File: src/rtl/instr_prefetch_queue.sv
// instr_prefetch_queue
//   Fetch-side front end for the InstrF/decode register. Issues in-order word
//   reads to instruction memory, buffers the returned words with their PCs in a
//   DEPTH-entry FIFO and presents the head to decode. Stale fetches are
//   discarded after an execute-stage redirect by counting off the responses
//   that were still in flight.
//
//   Optional feature macro: PREFETCH_BYPASS_EN
//     defined   : a live response arriving while the FIFO is empty drives
//                 instr_valid/InstrF/PCF combinationally in the same cycle and,
//                 if decode advances, is consumed without entering the FIFO.
//     undefined : decode outputs come only from the FIFO head (one-cycle
//                 response-to-decode latency).
module instr_prefetch_queue #(
  parameter int unsigned DEPTH    = 4,
  parameter int unsigned MAX_OUT  = 2,
  parameter logic [31:0] RESET_PC = 32'h0000_0000,
  parameter logic [31:0] NOP_WORD = 32'hE1A0_0000
) (
  input  logic        clk,
  input  logic        reset,
  output logic        mem_req_valid,
  output logic [31:0] mem_req_addr,
  input  logic        mem_req_ready,
  input  logic        mem_rsp_valid,
  input  logic [31:0] mem_rsp_data,
  output logic        instr_valid,
  output logic [31:0] InstrF,
  output logic [31:0] PCF,
  input  logic        advance,
  input  logic        redirect,
  input  logic [31:0] redirect_pc
);

  // Pointer, occupancy and drop-counter widths.
  localparam int unsigned AW = $clog2(DEPTH);
  localparam int unsigned CW = AW + 1;
  localparam int unsigned DW = AW + 2;

  // Credit limits, widened so sums of counters never overflow in comparison.
  localparam logic [DW:0]   DEPTH_W   = (DW+1)'(DEPTH);
  localparam logic [DW:0]   MAX_OUT_W = (DW+1)'(MAX_OUT);
  localparam logic [DW:0]   CREDIT_W  = (DW+1)'(2 * MAX_OUT);
  localparam logic [CW-1:0] CNT_ZERO  = {CW{1'b0}};
  localparam logic [DW-1:0] DROP_ZERO = {DW{1'b0}};
  localparam logic [DW-1:0] DROP_ONE  = DW'(1'b1);
  localparam logic [AW-1:0] PTR_ZERO  = {AW{1'b0}};
  localparam logic [AW-1:0] PTR_ONE   = AW'(1'b1);
  localparam logic [31:0]   PC_STEP   = 32'd4;
  localparam logic [31:0]   ALIGN_MSK = 32'hFFFF_FFFC;

  // FIFO storage: instruction word and its fetch address.
  logic [31:0]   fifo_data_r [DEPTH];
  logic [31:0]   fifo_pc_r   [DEPTH];
  logic [AW-1:0] rd_ptr_r;
  logic [AW-1:0] wr_ptr_r;
  logic [CW-1:0] count_r;

  // Fetch-side state.
  logic [31:0]   fetch_pc_r;   // address of the next request to issue
  logic [31:0]   rsp_pc_r;     // address belonging to the next live response
  logic [CW-1:0] out_cnt_r;    // live requests accepted but not yet answered
  logic [DW-1:0] drop_cnt_r;   // stale responses still to be discarded

  // Datapath decode.
  logic [DW:0]   out_ext_s;
  logic [DW:0]   count_ext_s;
  logic [DW:0]   drop_ext_s;
  logic [31:0]   redir_pc_s;
  logic          fifo_empty_s;
  logic          drop_zero_s;
  logic          issue_ok_s;
  logic          issue_s;
  logic          rsp_live_s;
  logic          rsp_drop_s;
  logic          bypass_s;
  logic          bypass_take_s;
  logic          push_s;
  logic          pop_s;
  logic          head_valid_s;
  logic [31:0]   head_instr_s;
  logic [31:0]   head_pc_s;

  assign out_ext_s    = (DW+1)'(out_cnt_r);
  assign count_ext_s  = (DW+1)'(count_r);
  assign drop_ext_s   = (DW+1)'(drop_cnt_r);
  assign redir_pc_s   = redirect_pc & ALIGN_MSK;
  assign fifo_empty_s = (count_r == CNT_ZERO);
  assign drop_zero_s  = (drop_cnt_r == DROP_ZERO);

  // A request may only go out if its eventual response is guaranteed a FIFO
  // slot, and if a later redirect cannot push drop_cnt past its range.
  assign issue_ok_s = !reset && !redirect
                   && (out_ext_s < MAX_OUT_W)
                   && ((out_ext_s + count_ext_s) < DEPTH_W)
                   && ((out_ext_s + drop_ext_s) < CREDIT_W);

  assign mem_req_valid = issue_ok_s;
  assign mem_req_addr  = fetch_pc_r;
  assign issue_s       = issue_ok_s && mem_req_ready;

  // Responses are live only once every stale one has been counted off; a
  // redirect in the same cycle turns the arriving response stale as well.
  assign rsp_live_s = mem_rsp_valid && drop_zero_s && !redirect;
  assign rsp_drop_s = mem_rsp_valid && !drop_zero_s && !redirect;

`ifdef PREFETCH_BYPASS_EN
  assign bypass_s = rsp_live_s && fifo_empty_s;
`else
  assign bypass_s = 1'b0;
`endif

  // A bypassed word taken by decode never needs a FIFO slot.
  assign bypass_take_s = bypass_s && advance;
  assign push_s        = rsp_live_s && !bypass_take_s;
  assign pop_s         = advance && !fifo_empty_s && !redirect;

  // Select what decode sees: FIFO head first, then a bypassed response, else NOP.
  always_comb begin
    head_valid_s = 1'b0;
    head_instr_s = NOP_WORD;
    head_pc_s    = 32'h0000_0000;
    if (!fifo_empty_s) begin
      head_valid_s = 1'b1;
      head_instr_s = fifo_data_r[rd_ptr_r];
      head_pc_s    = fifo_pc_r[rd_ptr_r];
    end else if (bypass_s) begin
      head_valid_s = 1'b1;
      head_instr_s = mem_rsp_data;
      head_pc_s    = rsp_pc_r;
    end else begin
      head_valid_s = 1'b0;
      head_instr_s = NOP_WORD;
      head_pc_s    = 32'h0000_0000;
    end
  end

  assign instr_valid = head_valid_s;
  assign InstrF      = head_instr_s;
  assign PCF         = head_pc_s;

  // Fetch/response PC tracking and the outstanding and drop credit counters.
  always_ff @(posedge clk or posedge reset) begin
    if (reset) begin
      fetch_pc_r <= RESET_PC;
      rsp_pc_r   <= RESET_PC;
      out_cnt_r  <= CNT_ZERO;
      drop_cnt_r <= DROP_ZERO;
    end else if (redirect) begin
      // Everything still in flight becomes stale, minus a response that is
      // being discarded right now.
      fetch_pc_r <= redir_pc_s;
      rsp_pc_r   <= redir_pc_s;
      out_cnt_r  <= CNT_ZERO;
      drop_cnt_r <= drop_cnt_r + DW'(out_cnt_r) - DW'(mem_rsp_valid);
    end else begin
      if (issue_s) begin
        fetch_pc_r <= fetch_pc_r + PC_STEP;
      end
      if (rsp_live_s) begin
        rsp_pc_r <= rsp_pc_r + PC_STEP;
      end
      out_cnt_r <= out_cnt_r + CW'(issue_s) - CW'(rsp_live_s);
      if (rsp_drop_s) begin
        drop_cnt_r <= drop_cnt_r - DROP_ONE;
      end
    end
  end

  // FIFO pointers and occupancy; a redirect empties the queue outright.
  always_ff @(posedge clk or posedge reset) begin
    if (reset) begin
      rd_ptr_r <= PTR_ZERO;
      wr_ptr_r <= PTR_ZERO;
      count_r  <= CNT_ZERO;
    end else if (redirect) begin
      rd_ptr_r <= PTR_ZERO;
      wr_ptr_r <= PTR_ZERO;
      count_r  <= CNT_ZERO;
    end else begin
      if (push_s) begin
        wr_ptr_r <= wr_ptr_r + PTR_ONE;
      end
      if (pop_s) begin
        rd_ptr_r <= rd_ptr_r + PTR_ONE;
      end
      count_r <= count_r + CW'(push_s) - CW'(pop_s);
    end
  end

  // FIFO entry storage; contents are cleared on reset so no stale word can leak.
  always_ff @(posedge clk or posedge reset) begin
    if (reset) begin
      for (int unsigned i = 0; i < DEPTH; i++) begin
        fifo_data_r[i] <= 32'h0000_0000;
        fifo_pc_r[i]   <= 32'h0000_0000;
      end
    end else if (push_s) begin
      fifo_data_r[wr_ptr_r] <= mem_rsp_data;
      fifo_pc_r[wr_ptr_r]   <= rsp_pc_r;
    end
  end

endmodule

File: config.mk
export PLATFORM = asap7
export DESIGN_NAME = instr_prefetch_queue
export DESIGN_NICKNAME = d
export VERILOG_FILES = /design/src/rtl/instr_prefetch_queue.sv
export SDC_FILE = /design/constraint.sdc
export NUM_CORES = 1
export LEC_CHECK = 0
export ABC_CLOCK_PERIOD_IN_PS = 1530
export BUFFER_PORTS_ARGS = -buffer_cell BUFx2_ASAP7_75t_R
export CORE_MARGIN = 1
export CORE_UTILIZATION = 50
export CORNER = TC
export DETAILED_ROUTE_END_ITERATION = 8
export PLACE_DENSITY = 0.75
export SETUP_SLACK_MARGIN = 5.0
export SLEW_MARGIN = 0
export SYNTH_ARGS = -nofsm -noshare
export SYNTH_HDL_FRONTEND = slang
export SYNTH_SLANG_ARGS = --single-unit
export TNS_END_PERCENT = 50
File: constraint.sdc
# times in ps, capacitances in fF
create_clock -name clk -period 1530 [get_ports clk]
set_input_delay 306 -clock clk [delete_from_list [all_inputs] [get_ports clk]]
set_output_delay 306 -clock clk [all_outputs]
set_load 1 [all_outputs]
Yosys cells after proc, flatten, opt, wreduce, memory -nomap -nowiden
Index checks and enable logic that the tools add are counted.

cells by class
  add/sub/neg operators = 13
  reduce and logical (&&, ||, !) cells = 22
  mux-type cells = 25
  bitwise gates (word level) = 2
  magnitude comparators = 6

operators by type and width
  operator                                                              count
  32-bit 2-to-1 mux                                                     11
  128-bit bitwise mux                                                   2
  32-bit binary-select mux with 2-bit select                            2
  32-bit by 3-bit adder with 32-bit output, second input constant       2
  32-bit demux with 2-bit select                                        1
  1-bit logical AND                                                     12
  2-bit 2-to-1 mux                                                      4
  4-bit 2-to-1 mux                                                      2
  2-bit nonzero test                                                    4
  3-bit by 1-bit adder with 3-bit output                                2
  3-bit greater-or-equal comparator, second input constant              2
  3-bit 2-to-1 mux                                                      2
  2-bit NOT with 3-bit output                                           2
  3-bit by 1-bit subtractor with 3-bit output                           2
  3-bit by 4-bit adder with 5-bit output                                1
  5-bit by 3-bit < comparator with 1-bit output, second input constant  1
  2-bit by 1-bit adder with 2-bit output, second input constant         2
  3-bit by 3-bit adder with 4-bit output                                1
  4-bit by 3-bit adder with 4-bit output                                1
  1-bit zero test                                                       4
  4-bit zero test                                                       1
  4-bit by 3-bit < comparator with 1-bit output, second input constant  1
  4-bit by 1-bit subtractor with 4-bit output                           1
  4-bit by 1-bit subtractor with 4-bit output, second input constant    1
  other kinds (4)                                                       4

word-level totals
  register bits = 334
  input bits = 70
  word-level logic and storage cells = 83
  output and inout port bits = 98

Longest topological paths before layout
Gate-level depths: netlist (run 1).

  word-level depth = 9
  depth in mapped cells = 11
  gate-level depth less buffers = 9

Worst setup path before layout (run 1)
No wires, ideal clock.

  path type = input to output
  start point = input redirect
  end point = output mem_req_valid
  data required time = 1224.0 ps
  slack = 844.4 ps
  arrival = 379.6 ps
  buffers on the path = 0
  stages = 3
  cell sequence = NOR2x1 > AND4x1 > AND2x2

on the way
  cells in the longest elaborated chain, start to end = 5

RTL lines
  what                line  RTL
  start: declaration  31    input logic redirect,
  1-bit zero test     93    assign issue_ok_s = !reset && !redirect
  1-bit logical AND   93
  1-bit logical AND   94    && (out_ext_s < MAX_OUT_W)
  1-bit logical AND   95    && ((out_ext_s + count_ext_s) < DEPTH_W)
  1-bit logical AND   96    && ((out_ext_s + drop_ext_s) < CREDIT_W);
  end: declaration    22    output logic mem_req_valid,

Every way passes these cells.

Worst setup path in the final report (run 1)
  start point = register rd_ptr_r[0]
  end point = output InstrF[31]

on the way
  cells in the longest elaborated chain, start to end = 5

RTL lines
  what                                                   line  RTL
  start: declaration                                     55    logic [AW-1:0] rd_ptr_r;
  start signal: assignment                               185   rd_ptr_r <= rd_ptr_r + PTR_ONE;
  2-bit NOT with 3-bit output (implied by the code)      125   head_instr_s = fifo_data_r[rd_ptr_r];
  32-bit binary-select mux with 2-bit select             125
  32-bit 2-to-1 mux (implied by the code) (2 in series)  125
  32-bit 2-to-1 mux                                      123   if (!fifo_empty_s) begin
  end: declaration                                       28    output logic [31:0] InstrF,

Every way passes these cells. The select of a mux whose other input is x is not followed.

==> results.cfg, run 1 <==
[sta]
fin_setup_tns_ps = 0
clock_skew_ps = 9.45
hold_ws_ps = 58.2
finalSetupViolations = 0
max_freq_mhz = 1240
fin_crit_ps = 804
fin_crit_sh_pct = 52.5
rsz0062_at_grt = false
max-slew-margin-rel_pct = 23.3
slew_viol_final = 0
hold_viol = 0
tightest_slew_ps = 246

[cells_and_area]
fin_area_sq_um = 290
fill_cells = 2656
multi_input_area_sq_um = 118
nets = 2260
area_growth_pct = 11.4
final_util_pct = 56.1
antenna_cells = 0
ff_latch_area_sq_um = 122
drive_above_1_share_pct = 37.4

[outcome]
status = completed

[place]
dpl.hpwl_um = 3350
routabilityCongestion = 0.554
placed_area_sq_um = 281
numPortBuffers = 161

[logic_synthesis]
synthAdderAreaFrac_pct = 0.314
synth_cell_type_count = 37
synth_top_cell_by_area = DFFASRHQNx1
synth.yosys.seq_area_share_pct = 46.9
synth_comb_area_leader = compound AO/OA/AOI/OAI gates
synthTopCellsByArea = DFFASRHQNx1 47%, OA21x2 9.9%, NAND2x1 8.9%
synth-xor-area-share_pct = 2.52
async_flop_share_pct = 100
yosysWarnings = 1
yosys.area_share.simple_pct = 20.0
synth-compound-area-share_pct = 22.7
syn_area_per_cell_sq_um = 0.143
netlist_instances = 1819
synth_flop_cell = DFFASRHQNx1
yosysTopAreaCellShare_pct = 46.9
ys_seq_elements = 322
synthTopCellsByCount = 322 x DFFASRHQNx1, 266 x NAND2x1, 252 x OA21x2, 173 x INVx1, 135 x BUFx2
synth_area_sq_um = 260
synth.most_common_cell = DFFASRHQNx1

[routing]
ant_nets = 0
vias_per_cell = 7.57
drcViolationCount = 0
vias = 17900
first_pass_iters = 4
wire_per_inst_um = 2.30
wirelength_um = 5440
drt_first_iter_violations = 382

[setup_path]
worstPathRequired_ps = 1224
ff2ff_setup_slack_ps = 991
crit_start = rd_ptr_r[0]
rr_startpoint = count_r[0]
reg2reg_depth = 10
critPathCaptureType = primary output
setup.worst_path.end = InstrF[31]
reg2reg_to = count_r[2]
cp-start-kind = register
crit_type = register to primary output
cp_max_fo = 109
crit_arrival_ps = 498

[grt]
grt_pass1_vias = 16300
gr-total-overflow = 0
grt_pass1_wl_um = 8540
grt_max_degree = 233
grt_use_total_pct = 10.5

[clock_tree]
cts-resized-gates = 0
clock_sinks = 322
post-cts-setup-buffers = 0
cts.hold.buffers_added = 0
clk_pin_slew_ps = 18
cts_buffer_depth = 3
cts_root_buf = BUFx8
tritoncts = done
clk_latency_ps = 91
numCtsBuffers = 19
htree_levels = 1

[power_and_ir_drop]
p_per_area_nw_per_um2 = 2700
power.leakage_nw = 230
max-vdd-ir-drop_uv = 1040
total_power_mw = 0.784

[die]
die_width_um = 24.8
die_area_sq_um = 616
row_count = 84
ios = 168
die-height_um = 24.8
start_util_pct = 50.4
coreArea_sq_um = 517

[hold_path]
worst_hold_path_type = register to register

[run]
drv_cap = 0
## metrics by stage
| step | setup WS (ps) | instances |
|---|---|---|
| global route | 708 | 2365 |
| CTS | 735 | 2361 |
| global placement | 783 | 2329 |
| floorplan | 331 | 2143 |
| finish | 726 | 2365 |
| detailed placement | 784 | 2329 |
## logic make-up after synthesis
logic type,count (synthesis)
simple gates,576
fa+ha+maj,4
compound gates,542
other cells,2
flops,322
buf+inv,332
xor+xnor,41
## per-layer routing
layer / up-vias / GRT usage (%) / wire, um
M7: - / 0 / 0
M6: 0 / 0 / 0
M5: 0 / 1.57 / 112
M4: 117 / 2.03 / 622
M3: 1241 / 21.6 / 2710
M2: 10100 / 26.1 / 1990
M1: 6459 / - / -
## power by group
group	internal, mW	total [mW]	leakage [nW]	switching [mW]
Clock	0.0990	0.186	11.4	0.0871
Sequential	0.237	0.274	55.2	0.0369
Combinational	0.178	0.324	164	0.145
## placed cells by master, fill, tap and decap left out, types with 4 or more instances in the layout
master,netlist,routed
AND2x2,93,93
AND3x1,11,11
AND4x1,13,13
AND5x1,8,8
AO21x1,59,59
AO221x1,17,17
AO32x1,12,12
AOI21x1,58,58
BUFx10,0,5
BUFx16f,0,16
BUFx2,135,165
BUFx24,0,4
BUFx3,15,12
BUFx8,0,7
DFFASRHQNx1,322,322
FAx1,4,4
INVx1,173,170
NAND2x1,266,266
NOR2x1,20,20
NOR3x1,5,5
OA211x2,128,128
OA21x2,252,252
OAI21x1,7,7
OR2x2,85,85
OR3x1,37,37
OR4x1,25,25
OR5x1,10,10
TIEHIx1,1,322
TIELOx1,1,4
XNOR2x2,22,22
XOR2x2,19,19
## worst min-delay path by stage
stage / start / cells past startpoint / slack (ps) / endpoint
after floorplan: fifo_pc_r[37] / 1 / 57 / fifo_pc_r[37]
after global placement: fifo_pc_r[54] / 1 / 58 / fifo_pc_r[54]
after detailed placement: fifo_pc_r[40] / 1 / 59 / fifo_pc_r[40]
after CTS: fifo_pc_r[40] / 1 / 58 / fifo_pc_r[40]
after global routing: fifo_pc_r[45] / 1 / 59 / fifo_pc_r[45]
final: fifo_pc_r[54] / 1 / 58 / fifo_pc_r[54]
## worst max-delay path: stages (launching register included)
cell and delay [ps]:
DFFASRHQNx1 122, BUFx10 64, BUFx24 52, OA211x2 60
OR3x1 32, BUFx2 22
## flip-flops by register name, summed over array words and instances (netlist names)
signal        cells
count_r           3
drop_cnt_r        4
fifo_data_r     128
fifo_pc_r       120
mem_req_addr     30
out_cnt_r         3
rd_ptr_r          2
rsp_pc_r         30
wr_ptr_r          2
## final cells by class
class	count	area share [%]
clock buffer	30	2.50
clock inverter	2	0.151
inverter	173	2.63
multi-input combinational	1163	40.8
sequential	322	42.1
tap	168	1.69
tie	326	4.91
timing repair buffer	181	5.25
No activity file was read; power rests on OpenSTA's default activity.
==> inputs of run 2 (changes only) <==
--- a/config.mk
+++ b/config.mk
@@ -5,7 +5,7 @@
 export SDC_FILE = /design/constraint.sdc
 export NUM_CORES = 1
 export LEC_CHECK = 0
-export ABC_CLOCK_PERIOD_IN_PS = 1530
+export ABC_CLOCK_PERIOD_IN_PS = 835
 export BUFFER_PORTS_ARGS = -buffer_cell BUFx2_ASAP7_75t_R
 export CORE_MARGIN = 1
 export CORE_UTILIZATION = 50
==> constraint.sdc (replaced) <==
# times in ps, capacitances in fF
create_clock -name clk -period 835 [get_ports clk]
set_input_delay 167 -clock clk [delete_from_list [all_inputs] [get_ports clk]]
set_output_delay 167 -clock clk [all_outputs]
set_load 1 [all_outputs]
==> results.cfg, run 2 (synthesized netlist as in run 1, its figures left out) <==
[outcome]
status = finished, violations left
violations = slew limit

[setup_path]
reg2reg_depth = 5
critPathCaptureType = primary output
crit_type = register to primary output
reg2reg_to = fifo_data_r[90]
crit_arrival_ps = 540
cp_max_fo = 134
rr_startpoint = drop_cnt_r[0]
cp-start-kind = register
worstPathRequired_ps = 668
ff2ff_setup_slack_ps = 346

[die]
die_width_um = 24.8
die-height_um = 24.8
die_area_sq_um = 616
ios = 168
row_count = 84
coreArea_sq_um = 517
start_util_pct = 50.4

[routing]
vias_per_cell = 7.56
drt_first_iter_violations = 515
wire_per_inst_um = 2.30
first_pass_iters = 4
vias = 17900
wirelength_um = 5450
ant_nets = 0
drcViolationCount = 0

[hold_path]
worst_hold_path_type = register to register
hold_path_depth = 1
min_from = fifo_pc_r[44]
worstHoldEndpoint = fifo_pc_r[44]

[clock_tree]
htree_levels = 1
cts_buffer_depth = 3
clk_latency_ps = 91
numCtsBuffers = 19
post-cts-setup-buffers = 0
clk_pin_slew_ps = 21
cts.hold.buffers_added = 0
clock_sinks = 322
cts-resized-gates = 0
tritoncts = done
cts_root_buf = BUFx8

[sta]
hold_ws_ps = 58.1
clock_skew_ps = 11.2
tightest_slew_ps = 369
finalSetupViolations = 0
fin_setup_tns_ps = 0
fin_crit_ps = 707
max_freq_mhz = 1410
hold_viol = 0
rsz0062_at_grt = false
fin_crit_sh_pct = 84.7
max-slew-margin-rel_pct = -15.3
slew_viol_final = 48

[place]
dpl.hpwl_um = 3340
routabilityCongestion = 0.541
numPortBuffers = 161

[grt]
grt_pass1_wl_um = 8470
gr-total-overflow = 0
grt_max_degree = 135
grt_pass1_vias = 16100
grt_use_total_pct = 10.5

[power_and_ir_drop]
max-vdd-ir-drop_uv = 1990
total_power_mw = 1.42
power.leakage_nw = 227
p_per_area_nw_per_um2 = 4920

[cells_and_area]
mostFrequentLayoutCells = 322 x DFFASRHQNx1, 322 x TIEHIx1, 266 x NAND2x1
fill_cells = 2623
drive_above_1_share_pct = 37.4
reg_top3 = fifo_data_r: 128 flops, fifo_pc_r: 120 flops
antenna_cells = 0
largest-register = fifo_data_r
area_growth_pct = 10.9
largest_register_ffs = 128
nets = 2257

[run]
drv_cap = 0
-- run 2: through the flow --
stage / cell area (sq um) / cells / util, % / setup WS (ps)
after floorplan: 275 / 2143 / - / 229
after global placement: 281 / 2329 / 54.4 / 257
after detailed placement: 281 / 2329 / 54.4 / 256
after CTS: 288 / 2362 / 55.8 / 214
after global routing: 289 / 2363 / 55.9 / 161
final: 289 / 2363 / 55.9 / 128
-- run 2: power breakdown --
| group | internal [mW] | total (mW) | switching, mW | leakage, nW |
|---|---|---|---|---|
| Clock | 0.169 | 0.332 | 0.164 | 11.0 |
| Combinational | 0.321 | 0.587 | 0.265 | 161 |
| Sequential | 0.435 | 0.502 | 0.0672 | 55.2 |
| Total | 0.925 | 1.42 | 0.496 | 227 |
-- run 2: final cells by class --
type | instances | area (sq um) | area share [%]
Timing Repair Buffer | 178 | 14.1 | 4.88
Inverter | 173 | 7.70 | 2.66
Clock inverter | 8 | 0.919 | 0.318
Sequential cell | 322 | 122 | 42.3
Clock buffer | 25 | 6.56 | 2.27
Tie cell | 326 | 14.3 | 4.94
Multi-Input combinational cell | 1163 | 118 | 41.0
Tap cell | 168 | 4.90 | 1.70
-- run 2: how the worst max path moves through the flow --
| stage | startpoint | endpoint | slack, ps | cells after the start |
|---|---|---|---|---|
| after global routing | rd_ptr_r[0] | InstrF[31] | 161 | 4 |
| after detailed placement | redirect | out_cnt_r[2] | 256 | 10 |
| final | rd_ptr_r[0] | InstrF[31] | 128 | 4 |
| after CTS | rd_ptr_r[0] | InstrF[21] | 214 | 5 |
| after global placement | redirect | out_cnt_r[2] | 257 | 10 |
| after floorplan | reset | count_r[0] | 229 | 1 |
-- run 2: critical path: stages, from the launching register on --
cell and delay [ps]:
DFFASRHQNx1 126, BUFx10 65, OA211x2 92, OR3x1 34, BUFx2 22
-- run 2: routing by layer --
| layer | wire, um | global-route usage, % |
|---|---|---|
| M5 | 108 | 1.55 |
| M6 | 0 | 0 |
| M2 | 1990 | 25.6 |
| M7 | 0 | 0 |
| M4 | 653 | 2.54 |
| M3 | 2700 | 21.5 |
==> inputs of run 3 (changes only) <==
--- a/config.mk
+++ b/config.mk
@@ -5,13 +5,14 @@
 export SDC_FILE = /design/constraint.sdc
 export NUM_CORES = 1
 export LEC_CHECK = 0
-export ABC_CLOCK_PERIOD_IN_PS = 835
+export ABC_AREA = 1
+export ABC_CLOCK_PERIOD_IN_PS = 625
 export BUFFER_PORTS_ARGS = -buffer_cell BUFx2_ASAP7_75t_R
 export CORE_MARGIN = 1
 export CORE_UTILIZATION = 50
 export CORNER = TC
 export DETAILED_ROUTE_END_ITERATION = 8
-export PLACE_DENSITY = 0.75
+export PLACE_DENSITY = 0.78
 export SETUP_SLACK_MARGIN = 5.0
 export SLEW_MARGIN = 0
 export SYNTH_ARGS = -nofsm -noshare
==> constraint.sdc (replaced) <==
# times in ps, capacitances in fF
create_clock -name clk -period 625 [get_ports clk]
set_input_delay 125 -clock clk [delete_from_list [all_inputs] [get_ports clk]]
set_output_delay 125 -clock clk [all_outputs]
set_load 1 [all_outputs]
==> results.cfg, run 3 <==
[outcome]
status = completed

[cells_and_area]
nets = 2275
fill_cells = 2685
largest-register = fifo_data_r
drive_above_1_share_pct = 15.8
fin_area_sq_um = 295
largest_register_ffs = 128
area_growth_pct = 10.7
reg_top3 = fifo_data_r: 128 flops, fifo_pc_r: 120 flops
mostFrequentLayoutCells = 322 x DFFASRHQNx1, 322 x TIEHIx1, 316 x NAND2x1
antenna_cells = 0

[power_and_ir_drop]
total_power_mw = 2.21
max-vdd-ir-drop_uv = 4550
clockPowerShare_pct = 21.3
p_comb_share_pct = 37.0
sw_frac_of_total_pct = 36.0
power.leakage_nw = 221
pwr-share-seq_pct = 41.7
p_switching_mw = 0.795
internal_power_mw = 1.41
p_per_area_nw_per_um2 = 7490

[logic_synthesis]
syn_area_per_cell_sq_um = 0.148
synth_flop_cell = DFFASRHQNx1
synth.yosys.seq_area_share_pct = 45.8
synth.most_common_cell = DFFASRHQNx1
synthTopCellsByArea = DFFASRHQNx1 46%, OAI21x1 13%, NAND2x1 10%
yosysTopAreaCellShare_pct = 45.8
synth_area_sq_um = 266
synth_cell_type_count = 38
async_flop_share_pct = 100
synth_top_cell_by_area = DFFASRHQNx1
netlist_instances = 1800
yosysWarnings = 1
ys_seq_elements = 322
synthTopCellsByCount = 322 x DFFASRHQNx1, 316 x NAND2x1, 299 x OAI21x1, 284 x AO21x1, 94 x INVx1

[sta]
slew_viol_final = 0
max-slew-margin-rel_pct = 27.5
hold_viol = 0
fin_setup_tns_ps = 0
tightest_slew_ps = 232
max_freq_mhz = 1880
clock_skew_ps = 9.96
fin_crit_sh_pct = 84.9
fin_crit_ps = 531
finalSetupViolations = 0
rsz0062_at_grt = false

[setup_path]
critPathCaptureType = primary output
worst_path_most_repeated_cell = AO21x1
cp-start-kind = register
worstPathRequired_ps = 500
max_stage_delay_ps = 80
cpLargestDelayFamily = buffers and inverters
slowest_stage = INVx2
ff2ff_setup_slack_ps = 208
path_cells = INVx2, BUFx6f, AO21x1, AO21x1, AOI21x1, BUFx2
cp_max_fo = 41
crit_buf_inv = 3
crit_type = register to primary output
crit_arrival_ps = 406

[die]
die_area_sq_um = 629
coreArea_sq_um = 529
ios = 168
start_util_pct = 50.4
die_width_um = 25.1
row_count = 85
die-height_um = 25.1

[routing]
first_pass_iters = 4
drcViolationCount = 0
wl_m2_um = 1900
wl_m4_um = 567
vias_per_cell = 7.49
route.m3.wl_um = 2770
vias = 17800
wire_per_inst_um = 2.24
wirelength_um = 5330
drt_first_iter_violations = 343
ant_nets = 0

[hold_path]
worst_hold_path_type = input port to async pin

[clock_tree]
htree_levels = 1
clock_sinks = 322
clk_latency_ps = 92
numCtsBuffers = 19
post-cts-setup-buffers = 0
tritoncts = done
cts-resized-gates = 0
cts_root_buf = BUFx8
clk_pin_slew_ps = 17
cts_buffer_depth = 3
cts.hold.buffers_added = 0

[grt]
grt_use_total_pct = 10.1
grt_max_degree = 120
grt_pass1_wl_um = 8560
grt_pass1_vias = 16600
gr-total-overflow = 0

[run]
drv_cap = 0

[place]
placed_area_sq_um = 287
numPortBuffers = 161
dpl.hpwl_um = 3620
routabilityCongestion = 0.563
## run 3: cell types whose count changed after synthesis, sizes merged, moves of 22 or more
cell and delta:
OA21 -215, OR3 -26, BUF -30, OA211 -125, INV -76, OR2 -81
OAI21 +292, NAND2 +55, NOR2 +63, OR4 -22, AO21 +225, AND2 -58
AOI21 +27
## run 3: logic make-up (layout without fill, tap and decap cells)
| kind of cell | count (synthesis) | in the layout | synth area share (%) |
|---|---|---|---|
| AND/OR/NAND/NOR | 496 | 496 | 16.9 |
| XOR/XNOR | 35 | 35 | 2.11 |
| flip-flops | 322 | 322 | 45.8 |
| other | 2 | 326 | 0.0328 |
| adder cells (fa/ha/maj) | 4 | 4 | 0.306 |
| buffers and inverters | 226 | 316 | 6.74 |
| AO/OA/AOI/OAI | 715 | 715 | 28.1 |
## run 3: worst paths after layout
check,cells after the start,startpoint,to
worst max register to register,10,drop_cnt_r[3],out_cnt_r[2]
worst min-delay path,2,reset,fifo_pc_r[25]
worst max-delay path,6,rd_ptr_r[1],InstrF[1]
max in group asynchronous,4,reset,fifo_data_r[48]
worst min register to register,1,fifo_data_r[18],fifo_data_r[18]
min in group clk,1,fifo_data_r[18],fifo_data_r[18]
## run 3: area by class of cell
type | instances | area [sq um] | share of cell area (%)
Multi-Input combinational cell | 1250 | 126 | 42.8
Clock buffer | 29 | 7.42 | 2.52
Timing Repair Buffer | 185 | 14.8 | 5.01
Inverter | 97 | 4.46 | 1.51
Tie cell | 326 | 14.3 | 4.83
Tap cell | 170 | 4.96 | 1.68
Clock inverter | 5 | 0.729 | 0.247
Sequential cell | 322 | 122 | 41.4
## run 3: worst reg2reg max path, stage delays in order (launching register included)
cell	delay [ps]
DFFASRHQNx1	76
INVx1	28
OR4x2	60
NOR2x2	25
BUFx3	43
INVx2	47
NOR2x1	27
FAx1	33
NAND2x1	20
AND2x2	22
OA21x2	22
## run 3: through the flow
| stage | util (%) | hold WS [ps] | setup WS [ps] | cells |
|---|---|---|---|---|
| floorplan | - | 53.9 | 43.6 | 2124 |
| detailed placement | 54.2 | 55.8 | 150 | 2350 |
| global placement | 54.2 | 55.0 | 150 | 2350 |
| finish | 55.8 | 47.2 | 94.3 | 2384 |
| global route | 55.8 | 44.3 | 83.9 | 2384 |
| CTS | 55.8 | 46.1 | 99.9 | 2384 |
## run 3: power groups by stage
stage	clock network, mW	logic [mW]	registers [mW]
6_report	0.470	0.818	0.923
5_1_grt	0.490	0.862	0.933
4_1_cts	0.474	0.823	0.923
3_5_place_dp	0	0.822	0.938
3_3_place_gp	0	0.812	0.932
2_1_floorplan	0	0.669	0.918
## run 3: layer usage
metal	share of wire, %	global-route usage (%)	vias to the layer above
M7	0	0	-
M6	0.037	0	0
M5	1.9	1.36	2
M4	11	2.21	96
M3	52	21.8	1179
M2	36	24.0	10100
M1	-	-	6437
